$ cat src/rtl/mult_div_pkg.sv
// mult_div_pkg: shared state encoding, op codes and iteration count for the multiply/divide unit
package mult_div_pkg;
  typedef enum logic [1:0] {IDLE, MULT, DIV, DONE} state_t;
  localparam logic OP_MULT = 1'b0;
  localparam logic OP_DIV = 1'b1;
  localparam int ITERATIONS = 32;
  function automatic logic [31:0] mag(input logic [31:0] x);
    return x[31] ? -x : x;
  endfunction
endpackage

$ cat src/rtl/mult_div_if.sv
// mult_div_if: request/result bundle between the CPU control path and the multiply/divide unit
interface mult_div_if;
  logic start, op;
  logic [31:0] a, b, hi, lo;
  logic busy, done, div_zero;
  modport master(output start, op, a, b, input hi, lo, busy, done, div_zero);
  modport slave(input start, op, a, b, output hi, lo, busy, done, div_zero);
endinterface

$ cat src/rtl/mult_div_unit.sv
// mult_div_unit: iterative signed Booth multiply / restoring divide sharing one 65-bit working register
module mult_div_unit
  import mult_div_pkg::*;
(
  input logic clock,
  input logic reset,
  mult_div_if.slave bus
);
  state_t state;
  logic [5:0] cnt;
  logic [64:0] w, w_mul, w_div;
  logic [31:0] m;
  logic qneg, rneg;
  logic [32:0] booth, rem_sh, diff;
  // Booth add is done at 33 bits so the shift keeps the true sign when m is the most negative value
  always_comb begin
    booth = w[1:0] == 2'b01 ? {w[64], w[64:33]} + {m[31], m}
          : w[1:0] == 2'b10 ? {w[64], w[64:33]} - {m[31], m}
          : {w[64], w[64:33]};
    w_mul = {booth, w[32:1]};
    rem_sh = w[63:31];
    diff = rem_sh - {1'b0, m};
    w_div = {diff[32] ? rem_sh : diff, w[30:0], ~diff[32]};
  end
  always_ff @(posedge clock) begin
    if (reset) begin
      state <= IDLE;
      cnt <= '0;
      w <= '0;
      m <= '0;
      qneg <= 1'b0;
      rneg <= 1'b0;
      bus.hi <= '0;
      bus.lo <= '0;
      bus.busy <= 1'b0;
      bus.done <= 1'b0;
      bus.div_zero <= 1'b0;
    end else begin
      bus.done <= 1'b0;
      bus.div_zero <= 1'b0;
      case (state)
        IDLE: if (bus.start) begin
          bus.busy <= 1'b1;
          cnt <= 6'(ITERATIONS);
          if (bus.op == OP_MULT) begin
            w <= {32'd0, bus.b, 1'b0};
            m <= bus.a;
            state <= MULT;
          end else if (bus.b == '0) begin
            bus.done <= 1'b1;
            bus.div_zero <= 1'b1;
            state <= DONE;
          end else begin
            w <= {33'd0, mag(bus.a)};
            m <= mag(bus.b);
            qneg <= bus.a[31] ^ bus.b[31];
            rneg <= bus.a[31];
            state <= DIV;
          end
        end
        MULT: begin
          w <= w_mul;
          cnt <= cnt - 6'd1;
          if (cnt == 6'd1) begin
            bus.hi <= w_mul[64:33];
            bus.lo <= w_mul[32:1];
            bus.done <= 1'b1;
            state <= DONE;
          end
        end
        DIV: begin
          w <= w_div;
          cnt <= cnt - 6'd1;
          if (cnt == 6'd1) begin
            bus.hi <= rneg ? -w_div[63:32] : w_div[63:32];
            bus.lo <= qneg ? -w_div[31:0] : w_div[31:0];
            bus.done <= 1'b1;
            state <= DONE;
          end
        end
        DONE: begin
          bus.busy <= 1'b0;
          state <= IDLE;
        end
        default: state <= IDLE;
      endcase
    end
  end
endmodule

$ cat src/flat_wrapper.sv
// flat-port wrapper written by rule: the top's interface ports become plain ports
module mult_div_unit_flat import mult_div_pkg::*;
  (clock, reset, bus_start, bus_op, bus_a, bus_b, bus_hi, bus_lo, bus_busy, bus_done, bus_div_zero);
  mult_div_if bus_i ();
  input logic clock;
  input logic reset;
  input wire logic [$bits(bus_i.start)-1:0] bus_start;
  input wire logic [$bits(bus_i.op)-1:0] bus_op;
  input wire logic [$bits(bus_i.a)-1:0] bus_a;
  input wire logic [$bits(bus_i.b)-1:0] bus_b;
  output wire logic [$bits(bus_i.hi)-1:0] bus_hi;
  output wire logic [$bits(bus_i.lo)-1:0] bus_lo;
  output wire logic [$bits(bus_i.busy)-1:0] bus_busy;
  output wire logic [$bits(bus_i.done)-1:0] bus_done;
  output wire logic [$bits(bus_i.div_zero)-1:0] bus_div_zero;
  assign bus_i.start = bus_start;
  assign bus_i.op = bus_op;
  assign bus_i.a = bus_a;
  assign bus_i.b = bus_b;
  assign bus_hi = bus_i.hi;
  assign bus_lo = bus_i.lo;
  assign bus_busy = bus_i.busy;
  assign bus_done = bus_i.done;
  assign bus_div_zero = bus_i.div_zero;
  mult_div_unit u_core (.clock(clock), .reset(reset), .bus(bus_i));
endmodule
$ cat config.mk
export PLATFORM = asap7
export DESIGN_NAME = mult_div_unit_flat
export DESIGN_NICKNAME = d
export VERILOG_FILES = /design/src/rtl/mult_div_pkg.sv /design/src/rtl/mult_div_if.sv /design/src/rtl/mult_div_unit.sv /design/src/flat_wrapper.sv
export SDC_FILE = /design/constraint.sdc
export NUM_CORES = 1
export LEC_CHECK = 0
export BUFFER_PORTS_ARGS = -buffer_cell BUFx2_ASAP7_75t_R
export CORE_AREA = 1.2 1.2 27.1 27.3
export CORNER = BC
export DETAILED_ROUTE_END_ITERATION = 10
export DIE_AREA = 0 0 28.3 28.5
export PLACE_DENSITY = 0.71
export SLEW_MARGIN = 20
export SYNTH_ARGS = -nofsm -noshare
export SYNTH_HDL_FRONTEND = slang
export SYNTH_SLANG_ARGS = --single-unit
$ cat constraint.sdc
# times in ps, capacitances in fF
create_clock -name clock -period 730 [get_ports clock]
set_input_delay 0 -clock clock [delete_from_list [all_inputs] [get_ports clock]]
set_output_delay 0 -clock clock [all_outputs]
set_load 10 [all_outputs]
### After elaboration in Yosys (flattened, before gate mapping)

Index checks and enable logic that the tools add are counted.

| storage, ports and cells | value |
|---|---|
| register bits | 174 |
| latch bits | 0 |
| RAM bits | 0 |
| ROM bits | 0 |
| input bits | 68 |
| logic and storage cells | 83 |
| memories | 0 |

| cells by class | value |
|---|---|
| add/sub/neg operators | 8 |
| multipliers | 0 |
| divide/modulo/power cells | 0 |
| $lt $le $gt $ge | 0 |
| equality and inequality tests | 12 |
| shift operators | 0 |
| mux-type cells | 33 |
| bitwise operators | 4 |
| reductions and logical operators | 15 |

Operators with widths:

| kind | number |
|---|---|
| $mux 32 | 10 |
| $mux 65 | 3 |
| $pmux 65 s3 | 1 |
| $neg 32->32 | 4 |
| $pmux 32 s2 | 2 |
| $mux 33 | 3 |
| $add 32x32->33 | 1 |
| $sub 32x32->33 | 1 |
| $sub 33x32->33 | 1 |
| $logic_not 32->1 | 1 |
| $pmux 6 s2 | 1 |
| $reduce_and 3->1 | 3 |
| $eq 2x2->1 const B | 3 |
| $eq 6x1->1 const B | 1 |
| $mux 1 | 6 |
| $mux 2 | 3 |
| $mux 6 | 1 |
| $ne 2x1->1 const B | 3 |
| $pmux 2 s3 | 1 |
| $reduce_and 2->1 | 3 |
| $reduce_bool 2->1 | 3 |
| $sub 6x1->6 const B | 1 |
| $eq 2x1->1 const B | 2 |
| $ne 2x2->1 const B | 2 |
| 8 further kinds | 12 |

### Logic depth before layout (Yosys ltp)

Gate-level depths: netlist of run 1.

| depth | value |
|---|---|
| depth after elaboration | 6 |
| gate-level depth with buffers | 23 |
| depth with buffers taken out | 22 |

### Worst setup path after synthesis of run 1

OpenSTA, ideal clock, no wires.

| timing path | value |
|---|---|
| kind | reg-to-reg |
| from | reg u_core.w[34] |
| to | reg u_core.w[63] |
| library setup time | 10.1 ps |
| arrival time | 500.8 ps |
| data required time | 719.9 ps |
| setup slack | 219.1 ps |
| cell stages (with the launch flop) | 23 |
| buffers on the path | 1 |
| clock period less this slack | 510.9 ps |
| path through | DFFHQNx1 BUFx2 INVx1 FAx1 INVx1 FAx1 MAJx2 MAJx2 OR4x1 AND2x2 OA211x2 OA21x2 OA21x2 MAJx2 MAJx2 MAJx2 MAJx2 INVx1 FAx1 AO221x1 INVx1 AO221x1 OA211x2 |

| on the way | value |
|---|---|
| longest elaborated chain between the ends | 4 |

RTL lines:

| element | RTL line | text |
|---|---|---|
| start: declaration | mult_div_unit.sv:11 | `logic [64:0] w, w_mul, w_div;` |
| start signal: assignment | mult_div_unit.sv:46 | `w <= {32'd0, bus.b, 1'b0};` |
| start signal: assignment | mult_div_unit.sv:54 | `w <= {33'd0, mag(bus.a)};` |
| start signal: assignment | mult_div_unit.sv:62 | `w <= w_mul;` |
| $sub 32x32->33 | mult_div_unit.sv:18 | `: w[1:0] == 2'b10 ? {w[64], w[64:33]} - {m[31], m}` |
| $mux 33 | mult_div_unit.sv:18 |  |
| $mux 33 | mult_div_unit.sv:17 | `booth = w[1:0] == 2'b01 ? {w[64], w[64:33]} + {m[31], m}` |
| $pmux 65 s3 * | mult_div_unit.sv:41 | `case (state)` |

Every way passes the cells marked *; elsewhere a longest branch is shown, timed or not.
A chain may end at the register's enable or synchronous reset.

### Final worst setup path of run 1

| timing path | value |
|---|---|
| from | reg u_core.m[0] |
| to | reg, netlist name u_core.bus.hi[26] |

| on the way | value |
|---|---|
| longest elaborated chain between the ends | 6 |

RTL lines:

| element | RTL line | text |
|---|---|---|
| start: declaration | mult_div_unit.sv:12 | `logic [31:0] m;` |
| start signal: assignment | mult_div_unit.sv:47 | `m <= bus.a;` |
| start signal: assignment | mult_div_unit.sv:55 | `m <= mag(bus.b);` |
| $sub 33x32->33 | mult_div_unit.sv:22 | `diff = rem_sh - {1'b0, m};` |
| $mux 33 | mult_div_unit.sv:23 | `w_div = {diff[32] ? rem_sh : diff, w[30:0], ~diff[32]};` |
| $neg 32->32 | mult_div_unit.sv:75 | `bus.hi <= rneg ? -w_div[63:32] : w_div[63:32];` |
| $mux 32 | mult_div_unit.sv:75 |  |
| $mux 32 | mult_div_unit.sv:74 | `if (cnt == 6'd1) begin` |
| $pmux 32 s2 * | mult_div_unit.sv:41 |  |

Every way passes the cells marked *; elsewhere a longest branch is shown, timed or not. The select of a mux whose other input is x is not followed.

==> reports/metrics.cfg, run 1 <==
[sta]
clock-skew-final_ps = 8.910
worstMarginPinSlew_ps = 222.1
finalWorstSetupSlack_ps = 149.0
setup_viol = 0
max_slew_margin_pct = 30.59
hold_viol = 0
setup_tns_ps = 0
fin_crit_ps = 581.0
finalMaxSlewViolations = 0
rsz0062_at_grt = no
fmax_mhz = 1721
finalCritPeriodShare_pct = 79.59

[yosys]
synth_ff_type = DFFHQNx1
async_flop_share_pct = 0
yosys.area.top_type = DFFHQNx1
synth_cell_types = 43
synth_top_area_share_pct = 16.96
ys_ff_latch = 174
synth_area_leaders = DFFHQNx1 (17%), XNOR2x2 (11%), AO21x1 (7.8%)
yosysWarnings = 1
syn_area_per_cell_um2 = 0.1167
yosysSeqAreaShare_pct = 16.96
netlist_area_um2 = 299.2
syn_nets = 2639
synth_cells = 2565

[clock_network]
numCtsBuffers = 17
post_cts_resize_count = 0
clk_latency_ps = 68
cts.clk_slew.worst_paths_ps = 12
cts_tree = built
cts-hold-fix-buffers = 116
htreeDepth = 4
post-cts-setup-buffer-count = 0
cts_root_buffer = BUFx8
cts_max_path_buffers = 2
numClockSinks = 174

[run_status]
status = completed

[routing]
initialDrtViolationCount = 667
wl_per_cell_um = 3.058
wl_m4_um = 1340
wl_m2_um = 3115
wirelength_um = 8806
via_per_inst = 8.942
drc = 0
vias = 25750
antenna_left = 0
drtPass1Iterations = 4
wl_m3_um = 4116

[flow_run]
maxCapViolCount = 0

[worst_setup_path]
r2r_end = u_core.bus.hi[26]$_SDFFE_PP0P_
ff2ff_setup_slack_ps = 149
critPathMaxStageDelay_ps = 62
cp.arrival_ps = 642
endpoint_kind = flip-flop
cp_max_fo = 26
crit_path_cell_trace = INVx1, AND2x2, FAx1, MAJx2, OA211x2, OR2x2, AOI21x1, OA21x2, XNOR2x2, OR5x1, XNOR2x2, AND5x1, OA211x2, XNOR2x2, AO21x1, OA211x2
crit_required_ps = 791
crit_type = flip-flop to flip-flop
start_kind = flip-flop
worstRegToRegCells = 16
r2r-start = u_core.m[0]$_SDFFE_PP0P_
slowest_stage = XNOR2x2

[placed_design]
dpl_worst_slack_ps = 149.3
gp_congestion = 0.6635
hpwl_um = 6498
io_buffers = 134

[die]
initial_core_util_pct = 44.72
die_area_um2 = 806.6
io_pins = 135
die_h_um = 28.50
fp-row-count = 96
core_area_um2 = 669.0
die_w_um = 28.30

[power]
ir_drop_mv = 3.295
powerDensity_nw_per_um2 = 8151
power_leakage_nw = 220.3

[global_route]
grt_max_degree = 71
grt_pass1_vias = 22360
track_usage_pct = 12.61
grt_pass1_wl_um = 12890
grt-ovfl-total = 0

[cells_and_area]
drive_above_1_share_pct = 47.14
diodes = 0
fillers = 3327
area_delta_synth_final_pct = 6.719
multiInputGateArea_um2 = 224.1
area.sequential_um2 = 50.74
nets = 2700

[worst_hold_path]
min_to = u_core.m[12]$_SDFFE_PP0P_
whs_path_depth = 5
min_from = bus_a[12]
hp-class = input pin to flip-flop

==> layer usage <==
metal  share of wire [%]  GRT usage, %
M2                    35         30.05
M3                    47         24.41
M4                    15         4.579
M5                   2.5         2.535
M6                  0.19             0
M7                     0             0
==> logic make-up after synthesis <==
kind of cell,after synthesis,synth area share [%]
AOI/OAI and AO/OA,876,34.24
and+or+nand+nor,789,23.86
buffers and inverters,404,8.171
xor gates and xnor gates,257,13.77
DFF,174,16.96
adders and majority gates,65,2.997
==> Yosys cell counts (56+ instances only) <==
library cell,count
AND3x1,101
XNOR2x2,212
NAND2x1,145
OA211x2,193
INVx1,180
OR2x2,81
MAJx2,59
NOR2x1,56
AND2x2,200
OA21x2,116
DFFHQNx1,174
AO21x1,268
OR3x1,118
BUFx2,215
AOI211x1,62
==> critical path, delay by kind of cell, from the launching register on <==
kind / cells / cell delay, ps
xor gates and xnor gates: 3 / 117
AOI/OAI and AO/OA: 6 / 174
DFF: 1 / 52
adders and majority gates: 2 / 54
buffers and inverters: 1 / 30
and+or+nand+nor: 4 / 129
==> placed cells by master (no fill, tap or decap), drive strengths merged, types with 5 or more instances in the layout <==
cell	Yosys	routed
NOR2	56	56
AO21	269	269
AO32	13	13
AND2	200	200
XNOR2	212	212
NOR3	7	7
AO211	9	9
INV	180	184
OR2	81	81
CKINVDC	0	7
NAND2	145	145
AOI221	7	7
AND4	35	35
OR5	11	11
OAI22	11	11
AO221	42	42
AOI211	62	62
XOR2	45	45
BUF	224	287
AND3	101	101
AOI21	47	47
DFFHQN	174	174
OA31	5	5
OA21	116	116
FA	6	6
MAJ	59	59
AO31	9	9
AOI22	8	8
OA211	193	193
AND5	7	7
NAND3	7	7
AO22	38	38
OR3	118	118
OAI21	33	33
OR4	21	21
OA22	7	7
==> stage by stage <==
| step | utilization (%) | total power [mW] | hold slack (ps) | instance area [um2] | cells |
|---|---|---|---|---|---|
| floorplan | - | 1.907 | 16.95 | 299.2 | 2565 |
| global placement | 44.99 | 2.059 | 36.02 | 301.0 | 2732 |
| detailed placement | 44.99 | 2.072 | 35.97 | 301.0 | 2732 |
| CTS | 47.73 | 2.578 | 0.06055 | 319.3 | 2880 |
| global route | 47.73 | 2.660 | 0.7661 | 319.3 | 2880 |
| finish | 47.73 | 2.603 | 1.606 | 319.3 | 2880 |
==> worst max path at each step <==
stage | endpoint | startpoint | slack, ps
2_1_floorplan | u_core.w[63]$_SDFFE_PP0P_ | u_core.w[34]$_SDFFE_PP0P_ | 219
3_3_place_gp | u_core.w[16]$_SDFFE_PP0P_ | bus_b[2] | 155
3_5_place_dp | u_core.w[16]$_SDFFE_PP0P_ | bus_b[0] | 149
4_1_cts | u_core.bus.hi[26]$_SDFFE_PP0P_ | u_core.m[0]$_SDFFE_PP0P_ | 159
5_1_grt | u_core.bus.hi[19]$_SDFFE_PP0P_ | u_core.m[0]$_SDFFE_PP0P_ | 137
6_report | u_core.bus.hi[26]$_SDFFE_PP0P_ | u_core.m[0]$_SDFFE_PP0P_ | 149
==> flip-flops by register name, summed over array words and instances, names as in the netlist <==
register and flops:
u_core.w 65, u_core.rneg 1, u_core.bus.done 1, u_core.bus.div_zero 1
u_core.bus.busy 1, u_core.state 2, u_core.bus.lo 32, u_core.bus.hi 32
u_core.m 32, u_core.cnt 6, u_core.qneg 1
==> area by class of cell <==
| cell class | count | area share, % |
|---|---|---|
| multi-input cells | 1987 | 70.18 |
| flip-flops and latches | 174 | 15.89 |
| repair buffers | 266 | 6.164 |
| inverters | 180 | 2.470 |
| clock buffers | 21 | 2.210 |
| well taps | 241 | 2.201 |
| clock inverters | 11 | 0.8903 |
==> power by group <==
| part | leakage (nW) | switching [mW] | internal, mW |
|---|---|---|---|
| registers | 28.3 | 0.102 | 0.417 |
| logic | 184 | 0.778 | 0.809 |
| clock network | 8.44 | 0.196 | 0.300 |
| total | 220 | 1.08 | 1.53 |
Power figures use the tool's default switching activity.
==> run 2: changes to the inputs <==
clock period = 600 ps   (was 730 ps; I/O delays follow)
==> run 2 against run 1 <==
Maximum frequency is 7.8% higher. Final area is 1.2% higher. Total power is 22% higher. Setup slack worse by 88 ps. Final cell count is 1.6% higher. Critical path type unchanged. The run now ends with hold timing unresolved. Hold slack worse by 2.5 ps. Critical path depth is 1 lower.
==> reports/metrics.cfg, run 2 (same netlist as run 1, synthesis figures left out) <==
[routing]
initialDrtViolationCount = 751  ; +13%
wl_per_cell_um = 3.075  ; +0.57%
vias = 26160  ; +1.6%
wirelength_um = 9001  ; +2.2%
wl_m3_um = 4274  ; +3.8%
antenna_left = 0  ; unchanged
drc = 0  ; unchanged
wl_m2_um = 3195  ; +2.6%
drtPass1Iterations = 6  ; +2
wl_m4_um = 1300  ; -3.0%
via_per_inst = 8.939  ; about the same

[run_status]
violations = hold timing
status = complete, but fails checks

[sta]
hold_viol = 3  ; +3
holdWs_ps = -0.9316  ; -2.538 ps
fmax_mhz = 1856  ; +7.8%
max_slew_margin_pct = 30.64  ; +0.049 points
worstMarginPinSlew_ps = 222.0  ; -0.1566 ps
finalCritPeriodShare_pct = 89.80  ; +10 points
setup_viol = 0  ; unchanged
rsz0062_at_grt = no
fin_crit_ps = 538.8  ; -42.19 ps
setup_tns_ps = 0  ; unchanged
clock-skew-final_ps = 25.13  ; +16.22 ps
finalMaxSlewViolations = 0  ; unchanged

[clock_network]
cts_max_path_buffers = 2  ; unchanged
cts_tree = built
clk_latency_ps = 78  ; +11 ps
numClockSinks = 174  ; unchanged
post_cts_resize_count = 0  ; unchanged
numCtsBuffers = 17  ; unchanged
post-cts-setup-buffer-count = 0  ; unchanged
cts.clk_slew.worst_paths_ps = 16  ; +4 ps
cts-hold-fix-buffers = 130  ; +12%
cts_root_buffer = BUFx8
htreeDepth = 4  ; unchanged

[die]
die_w_um = 28.30  ; unchanged
io_pins = 135  ; unchanged
initial_core_util_pct = 44.72  ; unchanged
fp-row-count = 96  ; unchanged
core_area_um2 = 669.0  ; unchanged
die_h_um = 28.50  ; unchanged
die_area_um2 = 806.6  ; unchanged

[worst_setup_path]
crit_path_cell_trace = XNOR2x2, AND2x2, AND3x1, NAND3x1, AND4x1, OA21x2, XNOR2x2, BUFx3, OR2x2, AND5x1, AO21x1, AND3x1, XNOR2x2, OA211x2, AOI211x1
r2r-start = u_core.w[57]$_SDFFE_PP0P_
cp_num_buf_inv = 1  ; unchanged
ff2ff_setup_slack_ps = 61  ; -88 ps
crit_type = flip-flop to flip-flop
start_kind = flip-flop
worstRegToRegCells = 15  ; -1
r2r_end = u_core.bus.hi[19]$_SDFFE_PP0P_
cp.arrival_ps = 580  ; -62 ps
endpoint_kind = flip-flop
slowest_stage = DFFHQNx1
crit_required_ps = 641  ; -150 ps
path_delay_family = simple AND/OR/NAND/NOR gates
critPathMaxStageDelay_ps = 68  ; +6 ps
cp_max_fo = 16  ; -38%
crit_top_cell = XNOR2x2

[placed_design]
io_buffers = 134  ; unchanged
gp_congestion = 0.6555  ; -1.2%
placedCellCount = 2757  ; +0.92%
hpwl_um = 6694  ; +3.0%

[global_route]
grt_pass1_wl_um = 13160  ; +2.0%
grt_pass1_vias = 22470  ; +0.50%
grt-ovfl-total = 0  ; unchanged
grt_max_degree = 71  ; unchanged
track_usage_pct = 12.90  ; +0.29 points

[cells_and_area]
fin_cells = 2927  ; +1.6%
nets = 2747  ; +1.7%
final_cell_mix = BUFx2 (270), AO21x1 (268), XNOR2x2 (212)
largest_register_ffs = 65  ; unchanged
layout_commonest_cell = BUFx2
drive_above_1_share_pct = 48.06  ; +0.92 points
diodes = 0  ; unchanged
top_register = u_core.w
fillers = 3327  ; unchanged
area_delta_synth_final_pct = 8.030

[worst_hold_path]
min_from = bus_b[13]
whs_path_depth = 7  ; +2
hp-class = input pin to flip-flop
min_to = u_core.w[14]$_SDFFE_PP0P_

[power]
powerDensity_nw_per_um2 = 9843  ; +21%
power_leakage_nw = 223.9  ; +1.6%
ir_drop_mv = 4.714  ; +43%

[flow_run]
maxCapViolCount = 0  ; unchanged

[run 2: where the power goes]
part	switching, mW	total, mW	internal [mW]
Combinational	0.974	1.97	0.999
Clock	0.238	0.588	0.351
Sequential	0.114	0.621	0.507
[run 2: layout make-up]
class,instances,area (um2),share of cell area (%)
inverter,180,7.888,2.440
sequential,174,50.74,15.70
timing repair buffer,313,23.91,7.397
multi-input combinational,1987,224.1,69.32
clock buffer,21,6.736,2.084
clock inverter,11,2.858,0.8840
tap,241,7.028,2.174
[run 2: worst max path at each step]
stage / from / endpoint / slack (ps) / cells past startpoint
global placement: u_core.m[1]$_SDFFE_PP0P_ / u_core.w[63]$_SDFFE_PP0P_ / 78 / 21
floorplan: u_core.w[34]$_SDFFE_PP0P_ / u_core.w[63]$_SDFFE_PP0P_ / 89 / 22
CTS: u_core.m[1]$_SDFFE_PP0P_ / u_core.w[63]$_SDFFE_PP0P_ / 77 / 21
finish: u_core.w[57]$_SDFFE_PP0P_ / u_core.bus.hi[19]$_SDFFE_PP0P_ / 61 / 15
detailed placement: u_core.m[1]$_SDFFE_PP0P_ / u_core.w[63]$_SDFFE_PP0P_ / 73 / 21
global route: u_core.m[0]$_SDFFE_PP0P_ / u_core.bus.hi[19]$_SDFFE_PP0P_ / 55 / 17
[run 2: through the flow]
stage / total power [mW] / worst slack, ps / instance area [um2] / hold WS [ps] / utilization [%]
after floorplan: 2.320 / 89.10 / 299.2 / 16.95 / -
after global routing: 3.249 / 55.48 / 323.3 / 2.307 / 48.32
after detailed placement: 2.540 / 73.03 / 303.2 / 40.22 / 45.31
final: 3.182 / 61.22 / 323.3 / -0.9316 / 48.32
after CTS: 3.142 / 76.87 / 322.2 / 0.1865 / 48.16
after global placement: 2.527 / 77.69 / 303.2 / 40.33 / 45.31
[run 2: worst min-delay path: cells and delay by family]
family / cells / cell delay (ps)
AO/OA/AOI/OAI: 5 / 62
buffers and inverters: 2 / 21
[run 2: layer usage]
metal | track usage, % | share of wire [%] | vias to the layer above
M2 | 30.67 | 35 | 14260
M1 | - | - | 9327
M6 | 0.1298 | 0.18 | 2
M4 | 4.431 | 14 | 226
M5 | 2.574 | 2.4 | 10
M3 | 25.18 | 47 | 2342
M7 | 0 | 0 | -
==> run 3: changes to the inputs <==
CORE_AREA = 1.2 1.2 28.7 28.9   (was 1.2 1.2 27.1 27.3)
DIE_AREA = 0 0 29.9 30.1   (was 0 0 28.3 28.5)
PLACE_DENSITY = 0.65   (was 0.71)
TNS_END_PERCENT = 1   (was unset)
==> run 3 against run 2 <==
The flow now finishes without violations. Hold slack better by 3.9 ps. Global-route usage down 1.0 points. Flip-flop and latch count unchanged. Clock skew down 5.8 ps. Critical path type unchanged. Largest cell class unchanged.
==> reports/metrics.cfg, run 3 (same netlist as run 1, synthesis figures left out) <==
[run_status]
status = completed

[sta]
fin_crit_ps = 552.3  ; +13.52 ps
rsz0062_at_grt = no
hold_viol = 0  ; -3
setup_viol = 0  ; unchanged
finalMaxSlewViolations = 0  ; unchanged
setup_tns_ps = 0  ; unchanged
clock-skew-final_ps = 19.33  ; -5.802 ps
fmax_mhz = 1811  ; -2.4%
worstMarginPinSlew_ps = 221.9  ; -0.1037 ps
max_slew_margin_pct = 30.67  ; +0.032 points
finalCritPeriodShare_pct = 92.05  ; +2.3 points

[routing]
wl_per_cell_um = 3.151  ; +2.5%
wirelength_um = 9199  ; +2.2%
antenna_left = 0  ; unchanged
vias = 26050  ; -0.44%
drc = 0  ; unchanged
drtPass1Iterations = 5  ; -1
via_per_inst = 8.924  ; -0.17%
initialDrtViolationCount = 679  ; -9.6%

[clock_network]
cts_root_buffer = BUFx8
cts_tree = built
cts.clk_slew.worst_paths_ps = 12  ; -5 ps
cts_max_path_buffers = 2  ; unchanged
htreeDepth = 4  ; unchanged
post_cts_resize_count = 0  ; unchanged
numClockSinks = 174  ; unchanged
numCtsBuffers = 17  ; unchanged
clk_latency_ps = 75  ; -3 ps

[placed_design]
gp_congestion = 0.6291  ; -4.0%
hpwl_um = 6893  ; +3.0%
placed_area_um2 = 303.6  ; +0.14%
io_buffers = 134  ; unchanged

[cells_and_area]
largest_register_ffs = 65  ; unchanged
diodes = 0  ; unchanged
nets = 2725  ; -0.80%
layout_commonest_cell = AO21x1
drive_above_1_share_pct = 47.62  ; -0.45 points
final_cell_mix = AO21x1 (268), BUFx2 (251), XNOR2x2 (212)
fin_area_um2 = 319.7  ; -1.1%
top_register = u_core.w
area_delta_synth_final_pct = 6.831

[global_route]
track_usage_pct = 11.90  ; -1.0 points
grt_pass1_wl_um = 13300  ; +1.1%
grt_max_degree = 67  ; -5.6%
grt_pass1_vias = 22230  ; -1.1%
grt-ovfl-total = 0  ; unchanged

[die]
die_w_um = 29.90  ; +5.7%
die_h_um = 30.10  ; +5.6%
initial_core_util_pct = 39.61  ; -5.1 points
die_area_um2 = 900.0  ; +12%
core_area_um2 = 755.5  ; +13%
io_pins = 135  ; unchanged
fp-row-count = 102  ; +6.3%

[worst_setup_path]
cp_num_buf_inv = 1  ; unchanged
cp_max_fo = 16  ; unchanged
endpoint_kind = flip-flop
path_delay_family = simple AND/OR/NAND/NOR gates
cp.arrival_ps = 603  ; +23 ps
start_kind = flip-flop
crit_start = u_core.m[0]$_SDFFE_PP0P_
crit_type = flip-flop to flip-flop
critPathMaxStageDelay_ps = 50  ; -18 ps
crit_required_ps = 651  ; +10 ps
crit_path_cell_trace = INVx1, AND2x2, FAx1, MAJx2, OA211x2, OR2x2, AOI21x1, OA21x2, XNOR2x2, AND5x1, AND4x1, AND2x2, AO21x1, XOR2x2, AO21x1, OA211x2
r2r-start = u_core.m[0]$_SDFFE_PP0P_
slowest_stage = DFFHQNx1

[worst_hold_path]
min_from = bus_start
hp-class = input pin to flip-flop

[flow_run]
maxCapViolCount = 0  ; unchanged

[power]
powerDensity_nw_per_um2 = 9693  ; -1.5%
power_leakage_nw = 221.1  ; -1.3%
ir_drop_mv = 5.092  ; +8.0%

run 3: cell types whose count changed in the layout (fill, tap and decap cells not counted), sizes merged:
cell     previous run  this run
BUF               334       311
CKINVDC             7         3
INV               184       188
run 3: layer usage:
layer  share of wire, %  track usage, %  wire length [um]  up-vias
M1                    -               -                 -     9281
M2                   37           28.12              3373    14420
M3                   47           23.51              4340     2173
M4                   14           4.111              1301      173
M5                  1.9           2.063               179        6
M6                0.033               0                 3        0
M7                    0               0                 0        -
run 3: path summary, 6_finish.rpt:
| check | end | slack, ps | cells past startpoint |
|---|---|---|---|
| hold / removal | u_core.cnt[0]$_SDFFE_PP0P_ | 3 | 6 |
| setup reg to reg | u_core.bus.lo[28]$_SDFFE_PP0P_ | 48 | 16 |
| hold reg to reg | u_core.bus.lo[0]$_SDFFE_PP0P_ | 41 | 1 |
| setup / recovery | u_core.bus.lo[28]$_SDFFE_PP0P_ | 48 | 16 |
run 3: cell type report:
cell class                      instances  area (um2)
Clock inverter                         11       1.881
Tap cell                              256       7.465
Fill cell                            3743       435.8
Clock buffer                           20       5.730
Inverter                              180       7.888
Sequential cell                       174       50.74
Timing Repair Buffer                  291       21.87
Multi-Input combinational cell       1987       224.1
run 3: power by group:
part           total [mW]  leakage, nW  switching [mW]  internal (mW)
Sequential          0.619         28.3           0.112          0.507
Clock               0.516         6.75           0.224          0.292
Combinational        1.96          186           0.970          0.993
run 3: worst min-delay path, delay by kind of cell:
family,cells,cell delay (ps)
AO/OA/AOI/OAI,2,38
buffers and inverters,3,31
AND/OR/NAND/NOR,1,13
run 3: what timing repair did:
item,4_1_cts,5_1_grt
setup buffers,0,0
hold buffers,113,3
endpoints found under the setup margin,0,0
endpoints found under the hold margin,74,3
run 3: through the flow:
| step | power (mW) | hold slack, ps | util, % | instances | setup slack, ps |
|---|---|---|---|---|---|
| detailed placement | 2.539 | 40.13 | 40.19 | 2772 | 56.48 |
| global placement | 2.529 | 40.33 | 40.19 | 2772 | 58.72 |
| CTS | 3.066 | 0.4702 | 42.28 | 2916 | 59.54 |
| finish | 3.098 | 2.935 | 42.31 | 2919 | 47.70 |
| global route | 3.167 | 1.122 | 42.31 | 2919 | 39.73 |
| floorplan | 2.320 | 16.95 | - | 2565 | 89.10 |
